`src/rtl/ising_run_ctrl.sv`:
```
// Run sequencer for the coupled-oscillator Ising array: oscillator reset hold,
// timed free run, synchronised spin capture, and AXI weight-write gating.
module ising_run_ctrl #(
  parameter int N           = 8,
  parameter int CNT_W       = 32,
  parameter int RST_CYCLES  = 16,
  parameter int SYNC_STAGES = 2
) (
  input  logic             clk,
  input  logic             axi_rst,
  input  logic             start,
  input  logic             abort,
  input  logic [CNT_W-1:0] run_cycles,
  output logic             busy,
  output logic             done,
  output logic [N-1:0]     result,
  output logic             result_valid,
  output logic             ising_rstn,
  input  logic [N-1:0]     spin_in,
  input  logic             wready_in,
  output logic             wready_out,
  output logic             wr_reject
);

  typedef enum logic [1:0] {S_IDLE, S_HOLD, S_RUN, S_SAMPLE} state_t;

  state_t           r_state;
  state_t           w_state_nxt;
  logic [CNT_W-1:0] r_cnt;
  logic [CNT_W-1:0] w_cnt_nxt;
  logic [CNT_W-1:0] r_len_m1;
  logic [CNT_W-1:0] w_len_m1;
  logic             w_accept;
  logic             w_capture;
  logic [N-1:0]     r_sync [SYNC_STAGES];
  logic [N-1:0]     w_s;

  logic             r_busy;
  logic             r_done;
  logic [N-1:0]     r_result;
  logic             r_result_valid;
  logic             r_ising_rstn;
  logic             r_wr_reject;

  // Storing len-1 keeps the reload in range even for run_cycles = 2^CNT_W-1.
  assign w_len_m1 = (run_cycles == '0) ? '0 : run_cycles - CNT_W'(1);
  assign w_s      = r_sync[SYNC_STAGES-1];

  always_comb begin
    w_state_nxt = r_state;
    w_cnt_nxt   = r_cnt;
    w_accept    = 1'b0;
    w_capture   = 1'b0;
    case (r_state)
      S_IDLE: begin
        if (start && !abort) begin
          w_accept    = 1'b1;
          w_cnt_nxt   = CNT_W'(RST_CYCLES - 1);
          w_state_nxt = S_HOLD;
        end
      end
      S_HOLD: begin
        if (abort) begin
          w_state_nxt = S_IDLE;
        end else if (r_cnt == '0) begin
          w_cnt_nxt   = r_len_m1;
          w_state_nxt = S_RUN;
        end else begin
          w_cnt_nxt   = r_cnt - CNT_W'(1);
        end
      end
      S_RUN: begin
        if (abort) begin
          w_state_nxt = S_IDLE;
        end else if (r_cnt == '0) begin
          w_state_nxt = S_SAMPLE;
        end else begin
          w_cnt_nxt   = r_cnt - CNT_W'(1);
        end
      end
      S_SAMPLE: begin
        w_state_nxt = S_IDLE;
        w_capture   = !abort;
      end
      default: w_state_nxt = S_IDLE;
    endcase
  end

  // Outputs are registered from the next state so they line up with the state itself.
  always_ff @(posedge clk) begin
    if (axi_rst) begin
      r_state        <= S_IDLE;
      r_cnt          <= '0;
      r_len_m1       <= '0;
      r_busy         <= 1'b0;
      r_done         <= 1'b0;
      r_result       <= '0;
      r_result_valid <= 1'b0;
      r_ising_rstn   <= 1'b0;
      r_wr_reject    <= 1'b0;
      for (int k = 0; k < SYNC_STAGES; k++) r_sync[k] <= '0;
    end else begin
      r_state      <= w_state_nxt;
      r_cnt        <= w_cnt_nxt;
      r_busy       <= (w_state_nxt != S_IDLE);
      r_ising_rstn <= (w_state_nxt == S_RUN) || (w_state_nxt == S_SAMPLE);
      r_done       <= w_capture;
      r_wr_reject  <= wready_in & r_busy;
      r_sync[0]    <= spin_in;
      for (int k = 1; k < SYNC_STAGES; k++) r_sync[k] <= r_sync[k-1];
      if (w_accept) begin
        r_len_m1       <= w_len_m1;
        r_result_valid <= 1'b0;
      end
      if (w_capture) begin
        r_result       <= w_s ^ {N{w_s[0]}};
        r_result_valid <= 1'b1;
      end
    end
  end

  assign busy         = r_busy;
  assign done         = r_done;
  assign result       = r_result;
  assign result_valid = r_result_valid;
  assign ising_rstn   = r_ising_rstn;
  assign wr_reject    = r_wr_reject;
  assign wready_out   = wready_in & ~r_busy;

endmodule

```
`config.mk`:
```
export PLATFORM = asap7
export DESIGN_NAME = ising_run_ctrl
export DESIGN_NICKNAME = d
export VERILOG_FILES = /design/src/rtl/ising_run_ctrl.sv
export SDC_FILE = /design/constraint.sdc
export NUM_CORES = 1
export LEC_CHECK = 0
export ABC_CLOCK_PERIOD_IN_PS = 440
export BUFFER_PORTS_ARGS = -buffer_cell BUFx2_ASAP7_75t_R
export CAP_MARGIN = 20
export CELL_PAD_IN_SITES_DETAIL_PLACEMENT = 0
export CELL_PAD_IN_SITES_GLOBAL_PLACEMENT = 1
export CORE_ASPECT_RATIO = 1.2
export CORE_MARGIN = 1.5
export CORE_UTILIZATION = 40
export CORNER = BC
export DETAILED_ROUTE_END_ITERATION = 10
export PLACE_DENSITY = 0.75
export SYNTH_ARGS = -nofsm -noshare
export SYNTH_HDL_FRONTEND = slang
export SYNTH_SLANG_ARGS = --single-unit
```
`constraint.sdc`:
```
# times in ps, capacitances in fF
create_clock -name clk -period 440 [get_ports clk]
set_clock_uncertainty 10 [all_clocks]
set_input_delay 0 -clock clk [delete_from_list [all_inputs] [get_ports clk]]
set_output_delay 0 -clock clk [all_outputs]
set_load 2 [all_outputs]
```
==> qor.txt, run 1 <==
WS Path Type: reg2reg
RSZ-0062 raised after global routing: no
synthesized cell area: 76.0 um2
first-pass GRT wire length: 2.71 mm
share of flip-flops with an asynchronous set or reset: 0%
CORE AREA: 186 um2
Clk Latency, worst-skew pair: 52 ps
Critical Path Fanout Max: 27
internal power: 0.515 mW
syn_nets: 622
Static Leak: 58.5 nW
Combinational Power Share: 27.0%
Max clock buf depth: 2
die area: 282 um2
Post-CTS Setup Inserts: 0
row cnt: 55
final WL: 1.71 mm
Die W: 15.6 um
GP Congestion: 0.539
vias in the first global route: 5660
Clk pwr share: 26.8%
crit start category: register
initial core utilization: 40.8%
total gr overflow: 0
multi-input logic area: 42.6 um2
CTS tree: built
post-synthesis sequential area ratio: 35.7%
crit path time final: 283 ps
total CTS buffers: 9
Slowest cell on crit path: DFFHQNx1
r2r startpoint: r_cnt[17]
M4 wire len: 125 um
PortBufs: 57
clk slew on worst S/H paths: 25 ps
Worst Setup EP: r_cnt[6]
area fraction of the dominant cell type after synthesis: 35.7%
WHS Path Cells: 6
vias per std cell: 6.75
Critical Path Start: r_cnt[17]
Final period util: 64.3%
CTS Hold Bufs: 148
reg2reg setup slack: 157 ps
gr usage total: 7.24%
PostCTS Resize Cnt: 0
Final Max Slew Viols: 0
Max-Cap Viols: 0
RR Endpoint: r_cnt[6]
cells along the critical path: AND4x1 -> AND5x1 -> NAND3x1 -> OA21x2 -> OA211x2 -> AOI211x1
Sequential Power Share: 46.2%
H-tree levels: 3
Yosys top cell by area: DFFHQNx1
CP endpoint kind: register
layout cell share with drive strength beyond 1: 48.9%
vias post-DR: 6091
DRT Pass-1 Iters: 4
crit path DAT: 310 ps
Ports: 59
WL/cell: 1.89 um
Area Growth Syn to Fin: 25.7%
critical path depth: 6
VDD IR max: 2510 uV
top cells by area, synth: DFFHQNx1 36%, XOR2x2 5.5%, OAI22x1 4.6%
switch share: 32.3%
PD cells: 7960 nW/um2
Hold Violations, Final: 0
Worst EP required: 468 ps
Top FF cell, synth: DFFHQNx1
r2r worst-path depth: 6
syn avg cell area: 0.132 um2
worst slew pin tran: 139 ps
ANT nets after route: 0
M3 wire len: 907 um
Post-route DRC: 0
Final Setup Violations: 0
Chip Height: 18.1 um
Hold/Removal Path Class: in2reg
cell family with the largest share of critical-path delay: compound AO/OA/AOI/OAI gates
switching power of the nets: 0.246 mW
M2 wire length: 627 um
Mapped Cells: 577
FF/Latch Area: 27.1 um2
Sink Count: 93
Yosys reg bits: 93
largest net degree at the start of global routing: 47
Layout Utilization: 51.3%
initial DRC count: 177
WP buf/inv: 0
dpl hpwl: 1.12 mm
Rel. slew slack: 56.5%
count of warnings emitted by yosys: 1
Total Nets Final: 833
HP Start: run_cycles[31]
number of diodes: 0
CTS Root Cell: BUFx4
synth unique cells: 37
fmax: 3540 MHz
status: finished, final reports clean
Fillers: 917
max incr delay on CP: 51 ps
setup TNS: 0 ps
## tightest hold or removal path: cells and delay by family
kind / cells / cell delay (ps)
AO/OA/AOI/OAI: 1 / 15
buffers and inverters: 4 / 49
AND/OR/NAND/NOR: 1 / 10
## cells in the final DEF, fill, tap and decap left out, drive strengths merged, types with 3 or more instances in the layout
master	Yosys	layout
BUF	38	247
DFFHQN	93	93
INV	71	77
AND2	39	39
NAND2	28	28
AO21	27	27
XOR2	26	26
OAI22	24	24
OA211	23	23
AND4	22	22
AO32	21	21
NOR2	18	18
AND3	18	18
XNOR2	17	17
OR3	15	15
OA21	14	14
AO221	14	14
OR4	12	12
OAI21	12	12
AOI21	10	10
OR2	9	9
AND5	6	6
NAND3	4	4
AOI221	4	4
AOI211	3	3
OR5	3	3
## per-layer routing
metal  part of all wire (%)  track usage, %
M5                      2.7            2.02
M4                      7.3            1.40
M3                       53            15.9
M7                        0               0
M2                       37            15.5
M6                        0               0
## registers in the layout, summed over array words and instances, names as in the netlist
register,cells
r_cnt,32
result,7
r_state,2
wr_reject,1
result_valid,1
r_sync,16
busy,1
done,1
r_len_m1,32
## metrics by stage
stage | hold WS [ps] | worst slack (ps) | instances | cell area (um2) | power, mW
5_1_grt | 0.645 | 143 | 903 | 95.5 | 0.779
6_report | 0.421 | 157 | 903 | 95.5 | 0.760
2_1_floorplan | -9.99 | 189 | 577 | 76.0 | 0.508
4_1_cts | -26.3 | 156 | 873 | 93.3 | 0.755
3_3_place_gp | 2.77 | 159 | 709 | 80.5 | 0.532
3_5_place_dp | 3.64 | 155 | 709 | 80.5 | 0.533
## synthesized netlist by cell type (18+ instances only)
cell,instances
INVx1,71
OAI22x1,24
NOR2x1,18
AO21x1,26
OA211x2,23
AND4x1,21
AO32x1,21
AND2x2,38
XOR2x2,26
DFFHQNx1,93
NAND2x1,28
AND3x1,18
BUFx2,31
## power groups by stage
stage               registers, mW  clock network, mW  logic [mW]
detailed placement          0.363                  0       0.169
global route                0.352              0.213       0.214
CTS                         0.351              0.206       0.198
floorplan                   0.360                  0       0.149
global placement            0.363                  0       0.169
finish                      0.351              0.204       0.206
## logic make-up (layout without fill, tap and decap cells)
logic type | after synthesis | in the layout | share of synthesized area [%]
buffers and inverters | 109 | 325 | 8.18
AO/OA/AOI/OAI | 157 | 157 | 25.2
other | 1 | 1 | 0.0576
AND/OR/NAND/NOR | 174 | 174 | 21.7
XOR/XNOR | 43 | 43 | 9.08
flip-flops | 93 | 93 | 35.7
## final cells by class
type | count | share of cell area (%)
inverter | 71 | 3.25
timing repair buffer | 238 | 18.3
multi-input combinational | 374 | 44.6
clock inverter | 7 | 1.13
clock buffer | 9 | 0.962
sequential | 93 | 28.4
tie | 1 | 0.0458
tap | 110 | 3.36
## how the worst min path moves through the flow
| stage | end |
|---|---|
| after floorplan | wr_reject |
| after global placement | wr_reject |
| after detailed placement | wr_reject |
| after CTS | r_len_m1[1] |
| after global routing | r_len_m1[31] |
| final | r_len_m1[31] |
No activity file was read; power rests on OpenSTA's default activity.
==> inputs of run 2 (changes only) <==
--- a/config.mk
+++ b/config.mk
@@ -5,7 +5,7 @@
 export SDC_FILE = /design/constraint.sdc
 export NUM_CORES = 1
 export LEC_CHECK = 0
-export ABC_CLOCK_PERIOD_IN_PS = 440
+export ABC_CLOCK_PERIOD_IN_PS = 288
 export BUFFER_PORTS_ARGS = -buffer_cell BUFx2_ASAP7_75t_R
 export CAP_MARGIN = 20
 export CELL_PAD_IN_SITES_DETAIL_PLACEMENT = 0
==> constraint.sdc (replaced) <==
# times in ps, capacitances in fF
create_clock -name clk -period 288 [get_ports clk]
set_clock_uncertainty 10 [all_clocks]
set_input_delay 0 -clock clk [delete_from_list [all_inputs] [get_ports clk]]
set_output_delay 0 -clock clk [all_outputs]
set_load 2 [all_outputs]
==> qor.txt, run 2 (synthesis gave the netlist of run 1 again) <==
DRT Pass-1 Iters: 4 (unchanged)
dpl hpwl: 1.18 mm (+5.0%)
CTS Root Cell: BUFx4
most common cell after layout, fill and taps aside: BUFx2
Combinational Power Share: 25.8% (-1.2 points)
initial DRC count: 197 (+11%)
PortBufs: 57 (unchanged)
WL/cell: 1.93 um (+2.2%)
final WL: 1.77 mm (+3.6%)
Critical Path Fanout Max: 28 (+3.7%)
Static Leak: 60.4 nW (+3.3%)
Final period util: 92.7% (+28 points)
switching power of the nets: 0.373 mW (+52%)
Sequential Power Share: 42.8% (-3.4 points)
GP Congestion: 0.538 (-0.15%)
WS Path Type: reg2reg
biggest regs: r_cnt (32), r_len_m1 (32), r_sync (16)
final worst slack: 20.9 ps (-136 ps)
Max clock buf depth: 2 (unchanged)
Total Nets Final: 845 (+1.4%)
total gr overflow: 0 (unchanged)
clk slew on worst S/H paths: 25 ps (about the same)
Ports: 59 (unchanged)
Clk Latency, worst-skew pair: 51 ps (about the same)
pre-CTS setup slack: 26.3 ps (-129 ps)
total CTS buffers: 9 (unchanged)
Post-route DRC: 0 (unchanged)
Area Growth Syn to Fin: 28.3%
failing checks: negative hold slack
die area: 282 um2 (unchanged)
Fillers: 908 (-0.98%)
FF/Latch Area: 27.1 um2 (unchanged)
CTS tree: built
switch share: 29.9% (-2.4 points)
Final Max Slew Viols: 0 (unchanged)
row cnt: 55 (unchanged)
vias post-DR: 6188 (+1.6%)
largest net degree at the start of global routing: 30 (-36%)
Chip Height: 18.1 um (unchanged)
PD cells: 12800 nW/um2 (+61%)
Rel. slew slack: 54.1% (-2.4 points)
commonest non-fill, non-tap cells in the layout: 235 x BUFx2, 93 x DFFHQNx1, 71 x INVx1
VDD IR max: 4140 uV (+65%)
vias per std cell: 6.76 (+0.26%)
setup TNS: 0 ps (unchanged)
crit start category: register
Hold/Removal Path Class: in2reg
Max-Cap Viols: 0 (unchanged)
multi-input logic area: 42.6 um2 (unchanged)
dpl cell area: 81.6 um2 (+1.4%)
status: complete, but fails checks
CORE AREA: 186 um2 (unchanged)
CP endpoint kind: register
Die W: 15.6 um (unchanged)
initial core utilization: 40.8% (unchanged)
RSZ-0062 raised after global routing: no
fmax: 3740 MHz (+5.9%)
crit path DAT: 307 ps (-4 ps)
crit path time final: 267 ps (-15.8 ps)
Final Setup Violations: 0 (unchanged)
ANT nets after route: 0 (unchanged)
worst hold margin: -0.163 ps (-0.584 ps)
internal power: 0.875 mW (+70%)
vias in the first global route: 5773 (+2.0%)
layout cell share with drive strength beyond 1: 49.7% (+0.76 points)
Hold Violations, Final: 1 (+1)
number of diodes: 0 (unchanged)
final instance area: 97.5 um2 (+2.1%)
Worst EP required: 328 ps (-140 ps)
first-pass GRT wire length: 2.76 mm (+1.8%)
H-tree levels: 3 (unchanged)
Sink Count: 93 (unchanged)
worst slew pin tran: 147 ps (+7.73 ps)
Clk pwr share: 31.3% (+4.5 points)
gr usage total: 7.43% (+0.19 points)
==> run 2: cell types whose count changed in the layout (fill, tap and decap cells not counted), moves of 2 or more <==
cell	previous run	this run
BUFx3	2	13
INVx6	4	1
CKINVDCx6p67	0	2
BUFx24	0	2
==> run 2: final timing paths <==
kind / start / to / slack (ps) / cells past startpoint
min reg2reg: r_sync[0][2] / r_sync[0][10] / 23 / 1
min: start / busy / -0.2 / 5
max reg2reg: r_cnt[1] / r_cnt[29] / 21 / 6
max: r_cnt[1] / r_cnt[29] / 21 / 6
==> run 2: routing by layer <==
| metal | track usage (%) | wire, um | vias to the layer above |
|---|---|---|---|
| M7 | 0 | 0 | - |
| M6 | 0 | 0 | 0 |
| M5 | 2.10 | 66 | 0 |
| M4 | 1.47 | 124 | 53 |
| M3 | 16.2 | 932 | 307 |
| M2 | 16.0 | 645 | 3335 |
| M1 | - | - | 2493 |
==> run 2: area by class of cell <==
class	count	area share [%]
multi-input cells	374	43.7
flip-flops and latches	93	27.8
repair buffers	250	19.0
inverters	71	3.19
tie cells	1	0.0449
clock buffers	11	1.84
clock inverters	5	1.09
well taps	110	3.29
==> run 2: per-stage QoR <==
stage	util, %	power (mW)	hold WS [ps]	instances
2_1_floorplan	-	0.776	-9.99	577
3_3_place_gp	43.9	0.818	2.84	721
3_5_place_dp	43.9	0.821	3.95	721
4_1_cts	51.3	1.24	-24.3	887
5_1_grt	52.4	1.28	0.244	915
6_report	52.4	1.25	-0.163	915
==> run 2: power groups by stage <==
stage	Combinational, mW	Sequential [mW]	Clock, mW
6_report	0.323	0.535	0.391
4_1_cts	0.311	0.534	0.392
2_1_floorplan	0.227	0.549	0
5_1_grt	0.336	0.537	0.405
3_5_place_dp	0.267	0.554	0
3_3_place_gp	0.265	0.553	0
==> run 2: worst max-delay path, cell delays in order (launching register included) <==
cell and delay [ps]:
DFFHQNx1 56, AND5x2 40, NAND3x1 14, OR4x1 34
AO21x2 39, AO221x1 34, OA211x2 26
==> run 2: timing repair <==
| item | CTS | global route |
|---|---|---|
| hold endpoints to repair | 62 | 15 |
| hold buffers | 150 | 28 |
| setup buffers | 0 | 0 |
| endpoints found under the setup margin | 0 | 0 |
| resized for setup | 0 | 0 |
